--- src/rtl/spi_baud_generator_pkg.sv ---
// Shared definitions for the SPI baud generator: mode encodings, divisor width
// and the divisor computation.
package spi_pkg;

    localparam int DIV_W_DEF = 12;

    typedef enum logic [1:0] {
        SPI_RUN  = 2'b00,
        SPI_WAIT = 2'b01,
        SPI_STOP = 2'b10
    } spi_mode_t;

    // Divisor = (sppr+1) << (spr+1); the shift amount is widened so spr=7 shifts by 8.
    function automatic logic [DIV_W_DEF-1:0] baud_div(input logic [2:0] sppr,
                                                      input logic [2:0] spr);
        logic [DIV_W_DEF-1:0] base;
        base = {{(DIV_W_DEF-3){1'b0}}, sppr} + {{(DIV_W_DEF-1){1'b0}}, 1'b1};
        return base << ({1'b0, spr} + 4'd1);
    endfunction

endpackage

--- src/rtl/spi_baud_generator_half_counter.sv ---
// Half-period counter for the SPI baud generator: counts up to half-1, then wraps,
// flagging the terminal cycle (tc) and the cycle before it (tc_m1).
module spi_half_counter #(
    parameter int W = 12
) (
    input  logic         clk,
    input  logic         rst_n,
    input  logic         clear,
    input  logic         enable,
    input  logic [W-1:0] half,
    output logic [W-1:0] count,
    output logic         tc,
    output logic         tc_m1
);

    localparam logic [W-1:0] ONE  = {{(W-1){1'b0}}, 1'b1};
    localparam logic [W-1:0] TWO  = {{(W-2){1'b0}}, 2'b10};
    localparam logic [W-1:0] ZERO = {W{1'b0}};

    logic [W-1:0] count_r;

    // A count at or beyond half-1 (divisor shrunk mid-half) is treated as terminal.
    assign tc    = (count_r >= (half - ONE));
    assign tc_m1 = (half == ONE) ? (count_r == ZERO) : (count_r == (half - TWO));
    assign count = count_r;

    // Half-period count: cleared while idle, wraps at terminal count.
    always_ff @(posedge clk or negedge rst_n) begin
        if (!rst_n) begin
            count_r <= ZERO;
        end else if (clear) begin
            count_r <= ZERO;
        end else if (enable) begin
            if (tc) begin
                count_r <= ZERO;
            end else begin
                count_r <= count_r + ONE;
            end
        end else begin
            count_r <= count_r;
        end
    end

endmodule

--- src/rtl/spi_baud_generator.sv ---
// SPI baud generator: divides PCLK into sclk and produces edge-timing strobes.
// Optional macro SPI_BAUD_SHADOW_EN: divisor settings only reload between transfers.
module spi_baud_generator
    import spi_pkg::*;
#(
    parameter int DIV_W = DIV_W_DEF
) (
    input  logic             PCLK,
    input  logic             PRESETn,
    input  logic [1:0]       spi_mode,
    input  logic             spiswai,
    input  logic [2:0]       sppr,
    input  logic [2:0]       spr,
    input  logic             cpol,
    input  logic             cphase,
    input  logic             ss,
    output logic             sclk,
    output logic             flag_low,
    output logic             flag_high,
    output logic             flags_low,
    output logic             flags_high,
    output logic [DIV_W-1:0] baudratedivisor
);

    logic             active_s;
    logic [2:0]       sel_sppr_s;
    logic [2:0]       sel_spr_s;
    logic [DIV_W-1:0] div_s;
    logic [DIV_W-1:0] half_s;
    logic [DIV_W-1:0] count_s;
    logic             tc_s;
    logic             tc_m1_s;
    logic             sclk_r;
    logic             unused_s;

    assign active_s = !ss && ((spi_mode == SPI_RUN) ||
                              ((spi_mode == SPI_WAIT) && !spiswai));

`ifdef SPI_BAUD_SHADOW_EN
    logic [2:0] sppr_r;
    logic [2:0] spr_r;

    // Shadow divisor settings, reloaded only between transfers.
    always_ff @(posedge PCLK or negedge PRESETn) begin
        if (!PRESETn) begin
            sppr_r <= 3'd0;
            spr_r  <= 3'd0;
        end else if (!active_s) begin
            sppr_r <= sppr;
            spr_r  <= spr;
        end else begin
            sppr_r <= sppr_r;
            spr_r  <= spr_r;
        end
    end

    assign sel_sppr_s = sppr_r;
    assign sel_spr_s  = spr_r;
`else
    assign sel_sppr_s = sppr;
    assign sel_spr_s  = spr;
`endif

    assign div_s           = DIV_W'(baud_div(sel_sppr_s, sel_spr_s));
    assign half_s          = div_s >> 1;
    assign baudratedivisor = div_s;

    spi_half_counter #(.W(DIV_W)) u_half_counter (
        .clk    (PCLK),
        .rst_n  (PRESETn),
        .clear  (!active_s),
        .enable (active_s),
        .half   (half_s),
        .count  (count_s),
        .tc     (tc_s),
        .tc_m1  (tc_m1_s)
    );

    // Serial clock: parked at cpol while idle, toggles at each terminal count.
    always_ff @(posedge PCLK or negedge PRESETn) begin
        if (!PRESETn) begin
            sclk_r <= 1'b0;
        end else if (!active_s) begin
            sclk_r <= cpol;
        end else if (tc_s) begin
            sclk_r <= ~sclk_r;
        end else begin
            sclk_r <= sclk_r;
        end
    end

    assign sclk = sclk_r;

    // Strobes are gated by reset so they drop immediately when PRESETn asserts.
    assign flag_low   = PRESETn && active_s && tc_s    && !sclk_r;
    assign flag_high  = PRESETn && active_s && tc_s    &&  sclk_r;
    assign flags_low  = PRESETn && active_s && tc_m1_s && !sclk_r;
    assign flags_high = PRESETn && active_s && tc_m1_s &&  sclk_r;

    // cphase only steers strobe selection downstream; count is internal status.
    assign unused_s = ^{cphase, count_s};

endmodule
--- config.mk ---
export PLATFORM = asap7
export DESIGN_NAME = spi_baud_generator
export DESIGN_NICKNAME = d
export VERILOG_FILES = /design/src/rtl/spi_baud_generator_pkg.sv /design/src/rtl/spi_baud_generator_half_counter.sv /design/src/rtl/spi_baud_generator.sv
export SDC_FILE = /design/constraint.sdc
export NUM_CORES = 1
export LEC_CHECK = 0
export BUFFER_PORTS_ARGS = -buffer_cell BUFx4_ASAP7_75t_R
export CELL_PAD_IN_SITES_DETAIL_PLACEMENT = 0
export CELL_PAD_IN_SITES_GLOBAL_PLACEMENT = 1
export CORE_UTILIZATION = 33
export CORNER = BC
export DETAILED_ROUTE_END_ITERATION = 16
export GPL_TIMING_DRIVEN = 1
export PLACE_DENSITY_LB_ADDON = 0.08
export SYNTH_ARGS = -nofsm -noshare
export SYNTH_HDL_FRONTEND = slang
export SYNTH_SLANG_ARGS = --single-unit
--- constraint.sdc ---
# times in ps, capacitances in fF
create_clock -name PCLK -period 1000 [get_ports PCLK]
set_input_delay 250 -clock PCLK [delete_from_list [all_inputs] [get_ports PCLK]]
set_output_delay 250 -clock PCLK [all_outputs]
set_load 0.5 [all_outputs]
--- asap7_excerpts/config.mk ---
# Excerpt of asap7/config.mk
# A value set with ?= is a default, which the design's own settings replace.
export DONT_USE_CELLS          = *x1p*_ASAP7* *xp*_ASAP7*
export DONT_USE_CELLS          += SDF* ICG*
export MIN_ROUTING_LAYER       ?= M2
export MIN_CLK_ROUTING_LAYER   ?= M4
export MAX_ROUTING_LAYER       ?= M7
--- asap7_excerpts/tech.lef ---
# Excerpt of asap7/lef/asap7_tech_1x_201209.lef
LAYER M1
  TYPE ROUTING ;
  DIRECTION VERTICAL ;
  PITCH 0.036 ;
  WIDTH 0.018 ;
END M1
LAYER M2
  TYPE ROUTING ;
  DIRECTION HORIZONTAL ;
  WIDTH 0.018 ;
  PITCH 0.045 0.036 ;
END M2
LAYER M3
  TYPE ROUTING ;
  DIRECTION VERTICAL ;
  PITCH 0.036 ;
  WIDTH 0.018 ;
END M3
LAYER M4
  TYPE ROUTING ;
  DIRECTION HORIZONTAL ;
  PITCH 0.048 ;
  WIDTH 0.024 ;
END M4
LAYER M5
  TYPE ROUTING ;
  DIRECTION VERTICAL ;
  PITCH 0.048 ;
  WIDTH 0.024 ;
END M5
LAYER M6
  TYPE ROUTING ;
  DIRECTION HORIZONTAL ;
  PITCH 0.064 ;
  WIDTH 0.032 ;
END M6
LAYER M7
  TYPE ROUTING ;
  DIRECTION VERTICAL ;
  PITCH 0.064 ;
  WIDTH 0.032 ;
  TYPE ROUTING ;
  DIRECTION VERTICAL ;
END M7
# Excerpt of asap7/lef/asap7sc7p5t_28_R_1x_220121a.lef
SITE asap7sc7p5t
  CLASS CORE ;
  SIZE 0.054 BY 0.270 ;
END asap7sc7p5t
--- asap7_excerpts/setRC.tcl ---
# Excerpt of asap7/setRC.tcl
# kohm/um and fF/um, for estimates until the routed wires are extracted.
set_layer_rc -layer M2 -resistance 4.62311E-02 -capacitance 1.84542E-01
set_layer_rc -layer M3 -resistance 3.63251E-02 -capacitance 1.53955E-01
set_layer_rc -layer M4 -resistance 2.03083E-02 -capacitance 1.89434E-01
set_layer_rc -layer M5 -resistance 1.93005E-02 -capacitance 1.71593E-01
set_layer_rc -layer M6 -resistance 1.18619E-02 -capacitance 1.76146E-01
set_layer_rc -layer M7 -resistance 1.25311E-02 -capacitance 1.47030E-01
set_wire_rc -signal -resistance 3.23151E-02 -capacitance 1.73323E-01
set_wire_rc -clock -resistance 5.13971E-02 -capacitance 1.44549E-01
--- asap7_excerpts/cells.lib ---
/* Parts of the Liberty data used for synthesis and timing (excerpt, values as in the source).
   Cells: for some kinds of gate, the type with the most instances after synthesis of the first run.
   It also covers part of the worst setup path after synthesis of the first run. Some of that path's
   arcs have their delay table, in full. Of an arc's conditions, only those that set its delay on
   the path are kept. The other tables are samples, cut to their first index points. Units and
   nominal conditions, the same in each file, are given once. Everything else is left out. */
/* asap7/lib/NLDM/asap7sc7p5t_AO_RVT_FF_nldm_211120.lib.gz */
library (asap7sc7p5t_AO_RVT_FF_nldm_211120) {
  delay_model : table_lookup;
  capacitive_load_unit (1,ff);
  leakage_power_unit : "1pW";
  time_unit : "1ps";
  voltage_unit : "1V";
  nom_temperature : 0;
  nom_voltage : 0.77;
  operating_conditions (PVT_0P77V_0C) {
    process : 1;
    temperature : 0;
    voltage : 0.77;
  }
  lu_table_template (delay_template_7x7_x1) {
    variable_1 : input_net_transition;
    variable_2 : total_output_net_capacitance;
  }
  power_lut_template (power_template_7x7_x1) {
    variable_1 : input_transition_time;
    variable_2 : total_output_net_capacitance;
  }
  cell (AO21x1_ASAP7_75t_R) {
    area : 0.08748;
    leakage_power () {
      value : 82.0151;
    }
    pin (Y) {
      direction : output;
      function : "(A1 * A2) + (B)";
      max_capacitance : 46.08;
      internal_power () {
        related_pin : "B";
        when : "(!A1 * !A2)";
        rise_power (power_template_7x7_x1) {
          index_1 ("5, 10, 20");
          index_2 ("0.72, 1.44");
          values ( \
            "0.124563, 0.130423", \
            "0.118582, 0.123404", \
            "0.11508, 0.119451" \
          );
        }
      }
    }
    pin (A1) {
      direction : input;
      capacitance : 0.620008;
      rise_capacitance : 0.620008;
      fall_capacitance : 0.611597;
    }
    pin (A2) {
      direction : input;
      capacitance : 0.634173;
      rise_capacitance : 0.634173;
      fall_capacitance : 0.634001;
    }
    pin (B) {
      direction : input;
      capacitance : 0.634463;
      rise_capacitance : 0.626818;
      fall_capacitance : 0.634463;
    }
  }
  cell (AO22x1_ASAP7_75t_R) {
    area : 0.13122;
    pin (Y) {
      direction : output;
      function : "(A1 * A2) + (B1 * B2)";
      max_capacitance : 46.08;
      timing () {
        related_pin : "A1";
        timing_sense : positive_unate;
        timing_type : combinational;
        when : "(A2 * !B1 * B2)";
        cell_rise (delay_template_7x7_x1) {
          index_1 ("5, 10, 20, 40, 80, 160, 320");
          index_2 ("0.72, 1.44, 2.88, 5.76, 11.52, 23.04, 46.08");
          values ( \
            "15.7885, 18.3132, 22.6697, 30.5848, 45.8326, 76.0705, 136.419", \
            "16.7668, 19.2882, 23.6446, 31.5661, 46.8132, 77.0518, 137.402", \
            "18.6152, 21.1485, 25.5112, 33.4414, 48.6899, 78.9314, 139.283", \
            "21.4079, 24.0105, 28.416, 36.3938, 51.6849, 81.914, 142.274", \
            "25.447, 28.1035, 32.5988, 40.6274, 55.9909, 86.3671, 146.682", \
            "30.5307, 33.3712, 37.9987, 46.1703, 61.536, 91.7846, 152.221", \
            "36.5005, 39.6856, 44.6981, 53.1083, 68.6371, 99.0069, 159.315" \
          );
        }
      }
    }
    pin (A1) {
      direction : input;
      capacitance : 0.415121;
      rise_capacitance : 0.415121;
      fall_capacitance : 0.414887;
    }
    pin (A2) {
      direction : input;
      capacitance : 0.451093;
      rise_capacitance : 0.445555;
      fall_capacitance : 0.451093;
    }
    pin (B1) {
      direction : input;
      capacitance : 0.439486;
      rise_capacitance : 0.439486;
      fall_capacitance : 0.434294;
    }
    pin (B2) {
      direction : input;
      capacitance : 0.466129;
      rise_capacitance : 0.466129;
      fall_capacitance : 0.465552;
    }
  }
}
/* asap7/lib/NLDM/asap7sc7p5t_INVBUF_RVT_FF_nldm_220122.lib.gz */
library (asap7sc7p5t_INVBUF_RVT_FF_nldm_211120) {
  cell (BUFx2_ASAP7_75t_R) {
    area : 0.0729;
    leakage_power () {
      value : 86.9786;
    }
    pin (Y) {
      direction : output;
      function : "A";
      max_capacitance : 92.16;
    }
    pin (A) {
      direction : input;
      capacitance : 0.577042;
      rise_capacitance : 0.577042;
      fall_capacitance : 0.576706;
    }
  }
}
/* asap7/lib/NLDM/asap7sc7p5t_OA_RVT_FF_nldm_211120.lib.gz */
library (asap7sc7p5t_OA_RVT_FF_nldm_211120) {
  power_lut_template (power_template_7x7_x1) {
    variable_1 : input_transition_time;
    variable_2 : total_output_net_capacitance;
  }
  cell (OA21x2_ASAP7_75t_R) {
    area : 0.10206;
    leakage_power () {
      value : 118.393;
    }
    pin (Y) {
      direction : output;
      function : "(A1 * B) + (A2 * B)";
      max_capacitance : 92.16;
      internal_power () {
        related_pin : "B";
        when : "(!A1 * A2)";
        rise_power (power_template_7x7_x1) {
          index_1 ("5, 10");
          index_2 ("1.44, 2.88, 5.76");
          values ( \
            "0.2211, 0.231332, 0.242734", \
            "0.215092, 0.224645, 0.236653" \
          );
        }
      }
    }
    pin (A1) {
      direction : input;
      capacitance : 0.618357;
      rise_capacitance : 0.61012;
      fall_capacitance : 0.618357;
    }
    pin (A2) {
      direction : input;
      capacitance : 0.64849;
      rise_capacitance : 0.64849;
      fall_capacitance : 0.648421;
    }
    pin (B) {
      direction : input;
      capacitance : 0.636321;
      rise_capacitance : 0.636321;
      fall_capacitance : 0.629252;
    }
  }
}
/* asap7/lib/NLDM/asap7sc7p5t_SIMPLE_RVT_FF_nldm_211120.lib.gz */
library (asap7sc7p5t_SIMPLE_RVT_FF_nldm_250407) {
  lu_table_template (delay_template_7x7) {
    variable_1 : input_net_transition;
    variable_2 : total_output_net_capacitance;
  }
  cell (AND2x2_ASAP7_75t_R) {
    area : 0.08748;
    cell_leakage_power : 91.3895;
    leakage_power () {
      value : 91.3895;
    }
    pin (Y) {
      direction : output;
      function : "(A * B)";
      max_capacitance : 92.16;
    }
    pin (A) {
      direction : input;
      capacitance : 0.565527;
      rise_capacitance : 0.565527;
      fall_capacitance : 0.554236;
    }
    pin (B) {
      direction : input;
      capacitance : 0.577011;
      rise_capacitance : 0.576139;
      fall_capacitance : 0.577011;
    }
  }
  cell (OR5x1_ASAP7_75t_R) {
    area : 0.11664;
    pin (Y) {
      direction : output;
      function : "(A) + (B) + (C) + (D) + (E)";
      max_capacitance : 46.08;
      timing () {
        related_pin : "B";
        timing_sense : positive_unate;
        timing_type : combinational;
        cell_fall (delay_template_7x7) {
          index_1 ("5, 10, 20, 40, 80, 160, 320");
          index_2 ("0.72, 1.44, 2.88, 5.76, 11.52, 23.04, 46.08");
          values ( \
            "27.619, 30.7983, 35.9428, 44.4365, 59.1657, 86.4458, 139.865", \
            "28.5754, 31.7457, 36.8997, 45.3924, 60.125, 87.4072, 140.828", \
            "30.6456, 33.8186, 38.9584, 47.469, 62.2066, 89.4968, 142.914", \
            "34.6986, 37.9151, 43.0967, 51.6327, 66.4131, 93.7311, 147.138", \
            "40.9411, 44.2135, 49.5397, 58.2588, 73.3213, 100.796, 154.209", \
            "51.028, 54.4637, 59.9284, 68.7626, 83.8118, 111.597, 165.28", \
            "67.393, 71.1619, 77.0051, 86.16, 101.471, 129.184, 182.915" \
          );
        }
      }
    }
    pin (A) {
      direction : input;
      capacitance : 0.56734;
      rise_capacitance : 0.56734;
      fall_capacitance : 0.565436;
    }
    pin (B) {
      direction : input;
      capacitance : 0.522478;
      rise_capacitance : 0.511084;
      fall_capacitance : 0.522478;
    }
    pin (C) {
      direction : input;
      capacitance : 0.520474;
      rise_capacitance : 0.508527;
      fall_capacitance : 0.520474;
    }
    pin (D) {
      direction : input;
      capacitance : 0.52088;
      rise_capacitance : 0.508005;
      fall_capacitance : 0.52088;
    }
    pin (E) {
      direction : input;
      capacitance : 0.561649;
      rise_capacitance : 0.547954;
      fall_capacitance : 0.561649;
    }
  }
  cell (XNOR2x2_ASAP7_75t_R) {
    area : 0.16038;
    pin (Y) {
      direction : output;
      function : "(A * B) + (!A * !B)";
      max_capacitance : 92.16;
      timing () {
        related_pin : "B";
        timing_sense : negative_unate;
        timing_type : combinational;
        when : "!A";
        cell_fall (delay_template_7x7) {
          index_1 ("5, 10, 20, 40, 80, 160, 320");
          index_2 ("1.44, 2.88, 5.76, 11.52, 23.04, 46.08, 92.16");
          values ( \
            "24.56, 27.1547, 31.4057, 38.8004, 52.5193, 79.3931, 132.907", \
            "25.7601, 28.3497, 32.6001, 39.9901, 53.7281, 80.5736, 134.113", \
            "27.6704, 30.2613, 34.5213, 41.9206, 55.6373, 82.525, 136.033", \
            "30.3133, 32.8804, 37.1038, 44.4967, 58.2212, 85.0833, 138.608", \
            "34.0129, 36.5606, 40.8017, 48.1692, 61.8567, 88.7215, 142.259", \
            "38.8308, 41.4018, 45.6585, 53.0398, 66.7461, 93.5975, 147.034", \
            "44.7823, 47.3656, 51.6344, 59.0338, 72.7726, 99.6366, 153.142" \
          );
        }
      }
    }
    pin (A) {
      direction : input;
      capacitance : 1.08224;
      rise_capacitance : 1.07583;
      fall_capacitance : 1.08224;
    }
    pin (B) {
      direction : input;
      capacitance : 1.01434;
      rise_capacitance : 1.01434;
      fall_capacitance : 0.918217;
    }
  }
}
-- After elaboration in Yosys (flattened, before gate mapping)
Index checks and enable logic that the tools add are counted.
- output and inout bits: 17
- input port bits: 14
- bits in registers: 13
- word-level logic and storage cells: 34
- bitwise logic cells: 1
- add/subtract/negate cells: 5
- eq/ne operators: 4
- reduce and logical (&&, ||, !) cells: 15
- mux-type cells: 5
- $lt $le $gt $ge: 1
- shift-type cells: 1
- operators by type and width (operator ; count):
    12-bit 2-to-1 mux ; 2
    12-bit by 1-bit adder with 12-bit output (second input constant) ; 1
    12-bit == test ; 1
    12-bit >= comparator ; 1
    12-bit logical NOT ; 1
    4-bit by 4-bit left shift with 12-bit output ; 1
    11-bit by 1-bit subtractor with 12-bit output (second input constant) ; 1
    11-bit by 2-bit subtractor with 12-bit output (second input constant) ; 1
    11-bit by 1-bit == test with 1-bit output (second input constant) ; 1
    1-bit logical AND ; 9
    3-bit by 1-bit adder with 4-bit output (second input constant) ; 2
    1-bit logical NOT ; 3
    1-bit 2-to-1 mux ; 3
    2-bit by 1-bit == test with 1-bit output (second input constant) ; 1
    2-bit logical NOT ; 1
    2-bit by 1-bit inequality test with 1-bit output (second input constant) ; 1
    1-bit logical OR ; 1
    1-bit inverter ; 1

-- Depth between registers and ports, before layout
Gate-level depths: netlist of the first run.
- depth after elaboration: 7
- gate-level depth with buffers: 11
- mapped depth without buffers: 8

-- By module
A second synthesis of the first run with hierarchy kept.
- cell total of the unflattened synthesis: 287
- area, all modules: 33.082 um^2
- by module, submodules not included (module ; cells each ; area each (um^2) ; seq. area each (um^2) ; instances):
    spi_half_counter ; 207 ; 25.194 ; 4.549 ; 1
    spi_baud_generator ; 80 ; 7.888 ; 0.379 ; 1

-- Worst setup path after synthesis of the first run
No wires, ideal clock.
- kind: input-to-output
- start: input port sppr[1]
- end: output port flags_high
- cell stages on the path: 10
- setup slack: 292.2 ps
- data required time: 750.0 ps
- buffers on the path: 2
- arrival: 457.8 ps
- cell sequence: BUFx2 > BUFx2 > OR5x1 > AOI21x1 > AO221x1 > XNOR2x2 > AOI211x1 > AND4x1 > AO22x1 > AND4x1
- cells in the longest elaborated chain, start to end: 7
- elaborated cells between the ends (all ways): 8
- those cells by class: add/sub (2); eq/ne (2); shift (1); mux (1); reduce/logical (2)
- RTL lines (element ; RTL line ; RTL):
    start, declared ; spi_baud_generator.sv:12 ; input logic [2:0] sppr,
    3-bit by 1-bit adder with 4-bit output (*) ; spi_baud_generator_pkg.sv:17 ; base = {{(DIV_W_DEF-3){1'b0}}, sppr} + {{(DIV_W_DEF-1){1'b0}}, 1'b1};
    4-bit by 4-bit left shift with 12-bit output (*) ; spi_baud_generator_pkg.sv:18 ; return base << ({1'b0, spr} + 4'd1);
    11-bit by 2-bit subtractor with 12-bit output ; spi_baud_generator_half_counter.sv:24 ; assign tc_m1 = (half == ONE) ? (count_r == ZERO) : (count_r == (half - TWO));
    12-bit == test ; spi_baud_generator_half_counter.sv:24 ;
    1-bit 2-to-1 mux (*) ; spi_baud_generator_half_counter.sv:24 ;
    1-bit logical AND (*) (2 in series) ; spi_baud_generator.sv:98 ; assign flags_high = PRESETn && active_s && tc_m1_s && sclk_r;
    end, declared ; spi_baud_generator.sv:21 ; output logic flags_high,
Every way passes the cells marked *; elsewhere a longest branch is shown, timed or not.

-- Worst setup path after layout of the first run
- start: input port spr[1]
- end: output port flag_high
- cells in the longest elaborated chain, start to end: 6
- RTL lines (element ; RTL line ; RTL):
    start, declared ; spi_baud_generator.sv:13 ; input logic [2:0] spr,
    3-bit by 1-bit adder with 4-bit output ; spi_baud_generator_pkg.sv:18 ;
    4-bit by 4-bit left shift with 12-bit output ; spi_baud_generator_pkg.sv:18 ;
    11-bit by 1-bit subtractor with 12-bit output ; spi_baud_generator_half_counter.sv:23 ; assign tc = (count_r >= (half - ONE));
    12-bit >= comparator ; spi_baud_generator_half_counter.sv:23 ;
    1-bit logical AND (2 in series) ; spi_baud_generator.sv:96 ; assign flag_high = PRESETn && active_s && tc_s && sclk_r;
    end, declared ; spi_baud_generator.sv:19 ; output logic flag_high,
No other way between the ends.

-- Use of the excerpt's cells after synthesis of the first run
- instances and area (cell ; count ; area of all instances (um^2)):
    BUFx2 ; 16 ; 1.166
    AO21x1 ; 15 ; 1.312
    AND2x2 ; 13 ; 1.137
    OA21x2 ; 12 ; 1.225
    XNOR2x2 ; 9 ; 1.443
    AO22x1 ; 5 ; 0.656
    OR5x1 ; 1 ; 0.117
    other types (35) ; 150 ; 19.129
    all cells ; 221 ; 26.186

-- Slew, load and delay along the worst setup path after synthesis of the first run
No wires, ideal clock.
- kind: input-to-output
- input arrival: 250.0 ps
- arcs (cell ; timing arc ; edges ; input transition (ps) ; load (fF) ; cell delay (ps)):
    BUFx2 ; A to Y ; fall to fall ; 0.0 ; 7.76 ; 20.2
    BUFx2 ; A to Y ; fall to fall ; 22.1 ; 8.31 ; 27.8
    OR5x1 ; B to Y ; fall to fall ; 23.6 ; 2.47 ; 38.2
    AOI21x1 ; A2 to Y ; fall to rise ; 20.6 ; 0.53 ; 10.0
    AO221x1 ; C to Y ; rise to rise ; 11.1 ; 1.01 ; 16.3
    XNOR2x2 ; B to Y ; rise to fall ; 11.5 ; 1.06 ; 25.4
    AOI211x1 ; C to Y ; fall to rise ; 7.7 ; 0.63 ; 9.0
    AND4x1 ; D to Y ; rise to rise ; 13.5 ; 0.42 ; 21.3
    AO22x1 ; A1 to Y ; rise to rise ; 8.6 ; 1.21 ; 18.2
    AND4x1 ; D to Y ; rise to rise ; 11.9 ; 0.50 ; 21.5
- arrival: 457.8 ps
- data required time: 750.0 ps
- setup slack: 292.2 ps

==> results of run 1 <==
==> cells by family (layout without fill, tap and decap cells) <==
group / count (synthesis) / in the layout / synth area share, %
compound gates: 71 / 71 / 32.1
xor+xnor: 15 / 15 / 9.19
fa+ha+maj: 1 / 1 / 0.501
buf+inv: 33 / 43 / 8.80
flops: 11 / 11 / 15.9
other cells: 2 / 12 / 0.334
simple gates: 88 / 88 / 33.1
==> per-layer routing <==
metal / track usage, % / vias up / part of all wire [%]
M4: 1.40 / 13 / 5.9
M3: 11.8 / 105 / 47
M5: 1.22 / 0 / 2.0
M7: 0 / - / 0
M1: - / 845 / -
M6: 0 / 0 / 0
M2: 15.0 / 1250 / 45
==> critical path, stage by stage <==
cell and delay, ps:
BUFx4 26, INVx1 29, OA211x2 34, OR4x1 26
AO222x2 30, OA211x2 26, OA222x2 26, OA22x2 36
NOR2x2 10, BUFx4 18
==> synth_stat cells, types with 3 or more instances <==
cell	instances	area [um2]
AND2x2	13	1.14
AND3x1	12	1.05
AND3x2	5	0.510
AND4x1	11	1.12
AND4x2	3	0.350
AO21x1	15	1.31
AO221x1	3	0.437
AO22x1	5	0.656
AO32x1	6	0.700
AOI211x1	3	0.525
AOI21x1	4	0.467
BUFx2	16	1.17
BUFx3	3	0.262
DFFASRHQNx1	11	4.17
INVx1	10	0.437
NAND2x1	8	0.700
NOR2x1	6	0.525
NOR3x1	4	0.642
OA211x2	7	0.816
OA21x2	12	1.22
OA22x2	4	0.583
OAI21x1	7	0.816
OR2x2	8	0.700
OR3x1	9	0.787
OR4x1	4	0.408
XNOR2x2	9	1.44
XOR2x2	6	0.962
==> per-stage QoR <==
stage / cells / cell area, um2
after floorplan: 231 / 26.6
after global placement: 301 / 29.5
after detailed placement: 301 / 29.5
after CTS: 305 / 29.8
after global routing: 305 / 29.8
final: 305 / 29.8
==> worst min-delay path by stage <==
stage / cells past startpoint / endpoint / startpoint
3_5_place_dp: 2 / u_half_counter.count[8] / u_half_counter.count[8]
6_report: 2 / u_half_counter.count[8] / u_half_counter.count[8]
4_1_cts: 2 / u_half_counter.count[8] / u_half_counter.count[8]
5_1_grt: 2 / u_half_counter.count[8] / u_half_counter.count[8]
3_3_place_gp: 2 / u_half_counter.count[8] / u_half_counter.count[8]
2_1_floorplan: 2 / u_half_counter.count[8] / u_half_counter.count[8]
==> area by class of cell <==
class	count	area, um2	share of cell area (%)
timing repair buffer	28	2.86	9.58
tap	64	1.87	6.26
sequential	11	4.17	14.0
clock buffer	4	0.292	0.978
tie	12	0.525	1.76
multi-input combinational	175	19.6	65.8
inverter	11	0.496	1.66
==> where the power goes <==
group	switching, uW	internal [uW]	total [uW]
clock	5.71	5.30	11.0
sequential	0.454	9.79	10.2
combinational	12.9	13.3	26.2
==> flip-flops by register name, indices dropped and copies added (netlist names) <==
signal and count:
u_half_counter.count 10, sclk 1
==> metrics.txt, run 1 <==
gr usage total under 10%; warnings from Yosys 1; fmax 1300 MHz; crit path launch spr[1]; clock transition at the registers of the reported paths around 16 ps; most frequent cells in the layout BUFx4, AO21x1, AND2x2; H-Tree Depth 1; M2 Wirelength between 200 and 300 um; WL M3 around 280 um; syn_area_per_cell about 0.12 um2; Post-synth top flop DFFASRHQNx1; vias 2213; Tightest Hold Check Type reg -> reg; Ant. Diodes 0; worst reg2reg path depth 7; area growth from synthesis to layout 13.9%; IO buf count 28; startpoint class of the critical path primary input; Setup CP Type in -> out; # rows 32; Worst-Skew Late Latency slightly below 30 ps; root buf cell BUFx2; Fin. Hold Viols 0; endpoints failing setup 0; Nets 256; post-synthesis sequential area ratio between 10% and 20%; Detail Placement HPWL between 400 and 500 um; worst slew pin tran around 140 ps; Cells after Synth ~220; Max Cap Viol 0; clk_skew 1.60 ps; status completed; global-route wire length before repair between 900 and 1000 um; DRC viols 0; RSZ-0062 raised after global routing no; Resized cells post-CTS 0; reg-to-reg setup timing slack approximately 750 ps; final hold slack 59.7 ps; CP required between 700 and 800 ps; commonest non-fill, non-tap cell in the layout BUFx4; post-synth cell types 42; deepest clock path buffer count 2; relative slew slack 57.2%; pre-CTS setup slack about 240 ps; post-route setup slack approximately 230 ps; GR Overflow Total 0; share of cells above drive strength 1 between 40 and 50%; largest net degree at the start of global routing 27; # clock sinks 11; Pleak 0.0176 uW; CP Capture Type output port; drt total wl between 500 and 600 um; Ports 31; full die area between 100 and 150 um2; Post-Synthesis Cell Area approximately 26 um2; DR iter-0 viols 54; fin crit period ~770 ps; reg-to-reg endpoint u_half_counter.count[6]; CTS tree done; Starting Density 34.2%; R2R Path Start u_half_counter.count[1]; vias in the first global route around 1900; worst vdd ir approximately 370 uV; routed len/inst 1.95 um; Yosys reg bits 11; Setup TNS 0 ps; # Post-CTS Setup Buffers 0; max-slew violations 0; Die Wd 10.9 um; RePlAce Congestion ~0.51; post-route ant nets 0; fin crit share 76.8%; number of vias per cell 7.26; Worst Path Arrival just over 500 ps; Async SR Flop Fraction between 90% and 100%; crit path to flag_high; Final Power ~47 uW; number of fillers in the final layout 425; Initial DRT Pass Iterations 2; Final Util between 30% and 40%; Worst Path Max Fanout 22; die height between 10 and 15 um; CORE AREA ~77 um2; Num CTS Buffers 3; Hold Buf Count CTS 0; M4 wire len ~35 um; Cell Pwr Density approximately 1600 nW/um2
Power figures use the tool's default switching activity.
==> run 2: changes to the inputs <==
==> constraint.sdc (replaced) <==
# times in ps, capacitances in fF
create_clock -name PCLK -period 755 [get_ports PCLK]
set_input_delay 188.75 -clock PCLK [delete_from_list [all_inputs] [get_ports PCLK]]
set_output_delay 188.75 -clock PCLK [all_outputs]
set_load 0.5 [all_outputs]
==> run 2 against run 1 <==
Cell area stayed put; utilization did not move; via count is 3.0% lower; power increased by 33%; register-to-register slack got worse by 240 ps; die area stayed put; combinational power up 33%; largest cell class unchanged; highest routed layer unchanged.
==> metrics.txt, run 2 (synthesis gave the netlist of run 1 again) <==
status completed; H-Tree Depth 1 (unchanged); Fin. Hold Viols 0 (unchanged); Tightest Hold Check Type reg -> reg; full die area 119 um2 (unchanged); Die Wd 10.9 um (unchanged); die height 10.9 um (unchanged); drt total wl 611 um (+2.9%); startpoint class of the critical path primary input; # clock sinks 11 (unchanged); Pleak 0.0176 uW (unchanged); number of fillers in the final layout 434 (+2.1%); Worst Path Max Fanout 22 (unchanged); Non-Filler Instances 305 (unchanged); worst slew pin tran 142 ps (+5.33 ps); vias in the first global route 1926 (+0.84%); Detail Placement HPWL 447 um (+2.0%); fmax ~1600 MHz; worst vdd ir 467 uV (+25%); WL M3 282 um (+1.1%); Resized cells post-CTS 0 (unchanged); IO buf count 28 (unchanged); # rows 32 (unchanged); switching power of the nets 25.4 uW (+33%); CP Capture Type output port; Ant. Diodes 0 (unchanged); RSZ-0062 raised after global routing no; share of cells above drive strength 1 44.8% (unchanged); max reg flops 10 (unchanged); Internal 37.6 uW (+32%); vias 2147 (-3.0%); Nets 256 (unchanged); global-route wire length before repair 967 um (+1.0%); Reg power frac 21.5% (about the same); Comb pwr share 55.1% (about the same); number of vias per cell 7.04 (-3.0%); final hold slack 60.2 ps (+0.498 ps); Hold Buf Count CTS 0 (unchanged); Starting Density 34.2% (unchanged); max-slew violations 0 (unchanged); area growth from synthesis to layout 13.9% (unchanged); M2 Wirelength 290 um (+8.6%); Critical Path Max Stage Delay 36 ps (about the same); post-route setup slack 112 ps (-120 ps); slowest CP cell OA22x2; Initial DRT Pass Iterations 3 (+1); post-route ant nets 0 (unchanged); Worst-Skew Late Latency 30 ps (about the same); gr usage total 6.08% (+0.012 points); root buf cell BUFx2; CTS tree done; CORE AREA 76.5 um2 (unchanged); Setup CP Type in -> out; most frequent cells in the layout BUFx4, AO21x1, AND2x2; Sw Ratio 40.4% (+0.19 points); fin crit period between 600 and 700 ps; Max Used Layer M5; M4 wire len 29 um (-17%); Cell Pwr Density 2110 nW/um2 (+33%); fin crit share between 80% and 90%; commonest non-fill, non-tap cell in the layout BUFx4; Setup TNS 0 ps (unchanged); clock transition at the registers of the reported paths 16 ps (about the same); dpl cells 301 (unchanged); Final Util 39.0% (unchanged); CP top delay family compound AO/OA/AOI/OAI gates; Ports 31 (unchanged); RePlAce Congestion 0.512 (-0.53%); crit-path cells BUFx4 > INVx1 > OA211x2 > OR4x1 > AO222x2 > OA211x2 > OA222x2 > OA22x2 > NOR2x2 > BUFx4; reg-to-reg setup timing slack 503 ps (-244 ps); pre-CTS setup slack 113 ps (-124 ps); Worst Path Arrival 454 ps (-64 ps); relative slew slack 55.5% (-1.7 points); endpoints failing setup 0 (unchanged); deepest clock path buffer count 2 (unchanged); DR iter-0 viols 48 (-11%); WP buf/inv 3 (unchanged); DRC viols 0 (unchanged); routed len/inst 2.00 um (+2.9%); CP required 566 ps (-184 ps); clk_skew 1.81 ps (+0.205 ps); # Post-CTS Setup Buffers 0 (unchanged); GR Overflow Total 0 (unchanged); largest net degree at the start of global routing 27 (unchanged); Num CTS Buffers 3 (unchanged); clock power share 23.3% (about the same); Max Cap Viol 0 (unchanged)
==> run 2: cell counts in the layout (fill, tap and decap cells not counted) <==
Identical to the previous run, type by type.
==> run 2: path summary, 6_finish.rpt <==
kind	startpoint	to	cells after the start
max	spr[1]	flag_high	10
max in group asynchronous	PRESETn	u_half_counter.count[4]	1
min in group asynchronous	PRESETn	u_half_counter.count[9]	1
max reg2reg	u_half_counter.count[2]	u_half_counter.count[0]	7
min reg2reg	u_half_counter.count[8]	u_half_counter.count[8]	2
min	u_half_counter.count[8]	u_half_counter.count[8]	2
==> run 2: power groups by stage <==
stage	sequential [uW]	clock, uW	combinational (uW)
after floorplan	13.5	0	28.5
after global placement	13.9	0	34.9
after detailed placement	13.9	0	34.7
after CTS	13.6	14.8	34.8
after global routing	13.6	15.7	36.2
final	13.6	14.7	34.8
==> run 2: worst min-delay path, stage by stage, from the launching register on <==
cell	delay, ps
DFFASRHQNx1	52
NAND2x1	8
AND4x2	13
==> run 2: through the flow <==
stage / instance area (um2) / total power [uW]
CTS: 29.8 / 63.2
global placement: 29.5 / 48.8
detailed placement: 29.5 / 48.7
global route: 29.8 / 65.5
floorplan: 26.6 / 42.0
finish: 29.8 / 63.0
==> run 2: area by class of cell <==
type | instances | area (um2) | share of cell area [%]
Multi-Input combinational cell | 175 | 19.6 | 65.8
Sequential cell | 11 | 4.17 | 14.0
Timing Repair Buffer | 28 | 2.86 | 9.58
Tap cell | 64 | 1.87 | 6.26
Tie cell | 12 | 0.525 | 1.76
Inverter | 11 | 0.496 | 1.66
Clock buffer | 4 | 0.292 | 0.978
==> run 2: metal layers <==
metal  GRT usage (%)  vias to the layer above
M7                 0                        -
M6                 0                        0
M5             0.972                        0
M4              1.40                       10
M3              11.4                       87
M2              15.6                     1205
M1                 -                      845
==> run 3: changes to the inputs <==
==> constraint.sdc (replaced) <==
# times in ps, capacitances in fF
create_clock -name PCLK -period 510 [get_ports PCLK]
set_input_delay 127.5 -clock PCLK [delete_from_list [all_inputs] [get_ports PCLK]]
set_output_delay 127.5 -clock PCLK [all_outputs]
set_load 0.5 [all_outputs]
==> run 3 against run 2 <==
Setup slack got worse by 93 ps; count of clock-buffer cells in the layout unchanged; sequential cell count unchanged; non-clock buffer count increased by 10; clock skew increased by 0.43 ps; first-iteration DRC count increased by 33%; utilization increased by 1.4 points; via count increased by 2.3%; critical endpoint unchanged; largest power group unchanged.
==> metrics.txt, run 3 (synthesis gave the netlist of run 1 again) <==
max-slew violations 0 (unchanged); Ports 31 (unchanged); clk_skew 2.23 ps (+0.426 ps); WL M3 281 um (-0.35%); RSZ-0062 raised after global routing no; # clock sinks 11 (unchanged); Num CTS Buffers 3 (unchanged); Detail Placement HPWL 464 um (+3.9%); routed len/inst 1.91 um (-4.6%); root buf cell BUFx2; Pleak 0.0185 uW (+5.3%); DRC viols 0 (unchanged); GR Overflow Total 0 (unchanged); largest net degree at the start of global routing 25 (-7.4%); fin crit period around 490 ps; full die area 119 um2 (unchanged); IO buf count 28 (unchanged); slowest CP cell AO222x2; Tightest Hold Check Type reg -> reg; crit path launch spr[0]; Cell Pwr Density 3440 nW/um2 (+63%); Worst-Skew Late Latency 30 ps (about the same); CP Capture Type output port; Final Power 106 uW (+69%); most numerous cell on the critical path BUFx4; CORE AREA 76.5 um2 (unchanged); vias in the first global route 1992 (+3.4%); Worst Path Max Fanout 19 (-14%); endpoints failing setup 0 (unchanged); Worst Path Arrival 364 ps (-90 ps); area growth from synthesis to layout 17.9%; status completed; deepest clock path buffer count 2 (unchanged); die height 10.9 um (unchanged); startpoint class of the critical path primary input; R2R Path Start u_half_counter.count[1]; worst reg2reg path depth 8 (+1); worst slew pin tran 62.5 ps (-79.8 ps); Post-DP Area 30.4 um2 (+3.0%); Critical Path Max Stage Delay 30 ps (-6 ps); Fin. Hold Viols 0 (unchanged); Setup TNS 0 ps (unchanged); clock transition at the registers of the reported paths 16 ps (about the same); # rows 32 (unchanged); Max Cap Viol 0 (unchanged); M2 Wirelength 280 um (-3.4%); CP top delay family compound AO/OA/AOI/OAI gates; post-route cell area 30.9 um2 (+3.5%); vias 2197 (+2.3%); DR iter-0 viols 64 (+33%); post-route ant nets 0 (unchanged); Ant. Diodes 0 (unchanged); # Post-CTS Setup Buffers 0 (unchanged); Hold Buf Count CTS 0 (unchanged); most frequent cells in the layout BUFx4, AO21x1, AND2x2; commonest non-fill, non-tap cell in the layout BUFx4; relative slew slack 80.5% (+25 points); share of cells above drive strength 1 47.0% (+2.2 points); Initial DRT Pass Iterations 3 (unchanged); worst vdd ir 953 uV (+100%); fmax 2040 MHz; WP buf/inv 3 (unchanged); drt total wl 602 um (-1.5%); Setup CP Type in -> out; final hold slack 60.9 ps (+0.709 ps); global-route wire length before repair 1000 um (+3.4%); gr usage total 6.26% (+0.18 points); crit path to flag_high; Resized cells post-CTS 0 (unchanged); number of vias per cell 6.97 (-0.92%); M4 wire len 30 um (+3.4%); CP required 383 ps (-184 ps); reg-to-reg endpoint u_half_counter.count[8]; RePlAce Congestion 0.517 (+1.1%); crit-path cells BUFx4 > INVx2 > AND3x1 > OR4x1 > AO222x2 > OA211x2 > OA222x2 > OA22x2 > NOR2x2 > BUFx4; Nets 266 (+3.9%); fin crit share a little over nine tenths; Crit path depth 10 (unchanged); H-Tree Depth 1 (unchanged); reg-to-reg setup timing slack 249 ps (-254 ps); max reg flops 10 (unchanged); Die Wd 10.9 um (unchanged); CTS tree done; Final Util 40.3% (+1.4 points); Starting Density 34.2% (unchanged)
run 3: changes by cell type in the layout (fill, tap and decap cells not counted):
cell    change
BUFx3      +10
BUFx12      +1
BUFx2       -1
run 3: layer usage:
layer	part of all wire, %	GRT usage [%]
M6	0	0
M2	47	16.2
M4	5.0	1.47
M7	0	0
M3	47	11.8
M5	1.5	0.799
run 3: worst reg2reg max path, delay by kind of cell, from the launching register on:
kind,cells,stage delay (ps)
AOI/OAI and AO/OA,5,106
DFF,1,63
adders and majority gates,1,28
and+or+nand+nor,1,27
buffers and inverters,1,22
run 3: where the power goes:
group	leakage, uW	total, uW	switching, uW	internal, uW
clock	0.000359	32.9	11.8	21.0
combinational	0.0170	53.3	25.6	27.7
sequential	0.00112	20.1	0.933	19.2
run 3: worst min path at each step:
stage                                  startpoint                      end  slack [ps]  depth (start not counted)
after floorplan           u_half_counter.count[8]  u_half_counter.count[8]          55                          2
after global placement    u_half_counter.count[8]  u_half_counter.count[8]          60                          2
after detailed placement  u_half_counter.count[8]  u_half_counter.count[8]          61                          2
after CTS                 u_half_counter.count[8]  u_half_counter.count[8]          60                          2
after global routing      u_half_counter.count[8]  u_half_counter.count[8]          64                          2
final                     u_half_counter.count[8]  u_half_counter.count[8]          61                          2
run 3: per-stage QoR:
step           worst slack [ps]  instances
6_report                   18.8        315
5_1_grt                    13.0        315
3_3_place_gp               20.0        311
3_5_place_dp               20.3        311
2_1_floorplan              47.2        231
4_1_cts                    19.8        315
run 3: layout make-up:
cell class / instances / area (um2)
Clock buffer: 4 / 0.452
Fill cell: 438 / 45.7
Inverter: 11 / 0.496
Multi-Input combinational cell: 175 / 19.6
Sequential cell: 11 / 4.17
Tap cell: 64 / 1.87
Tie cell: 12 / 0.525
Timing Repair Buffer: 38 / 3.73
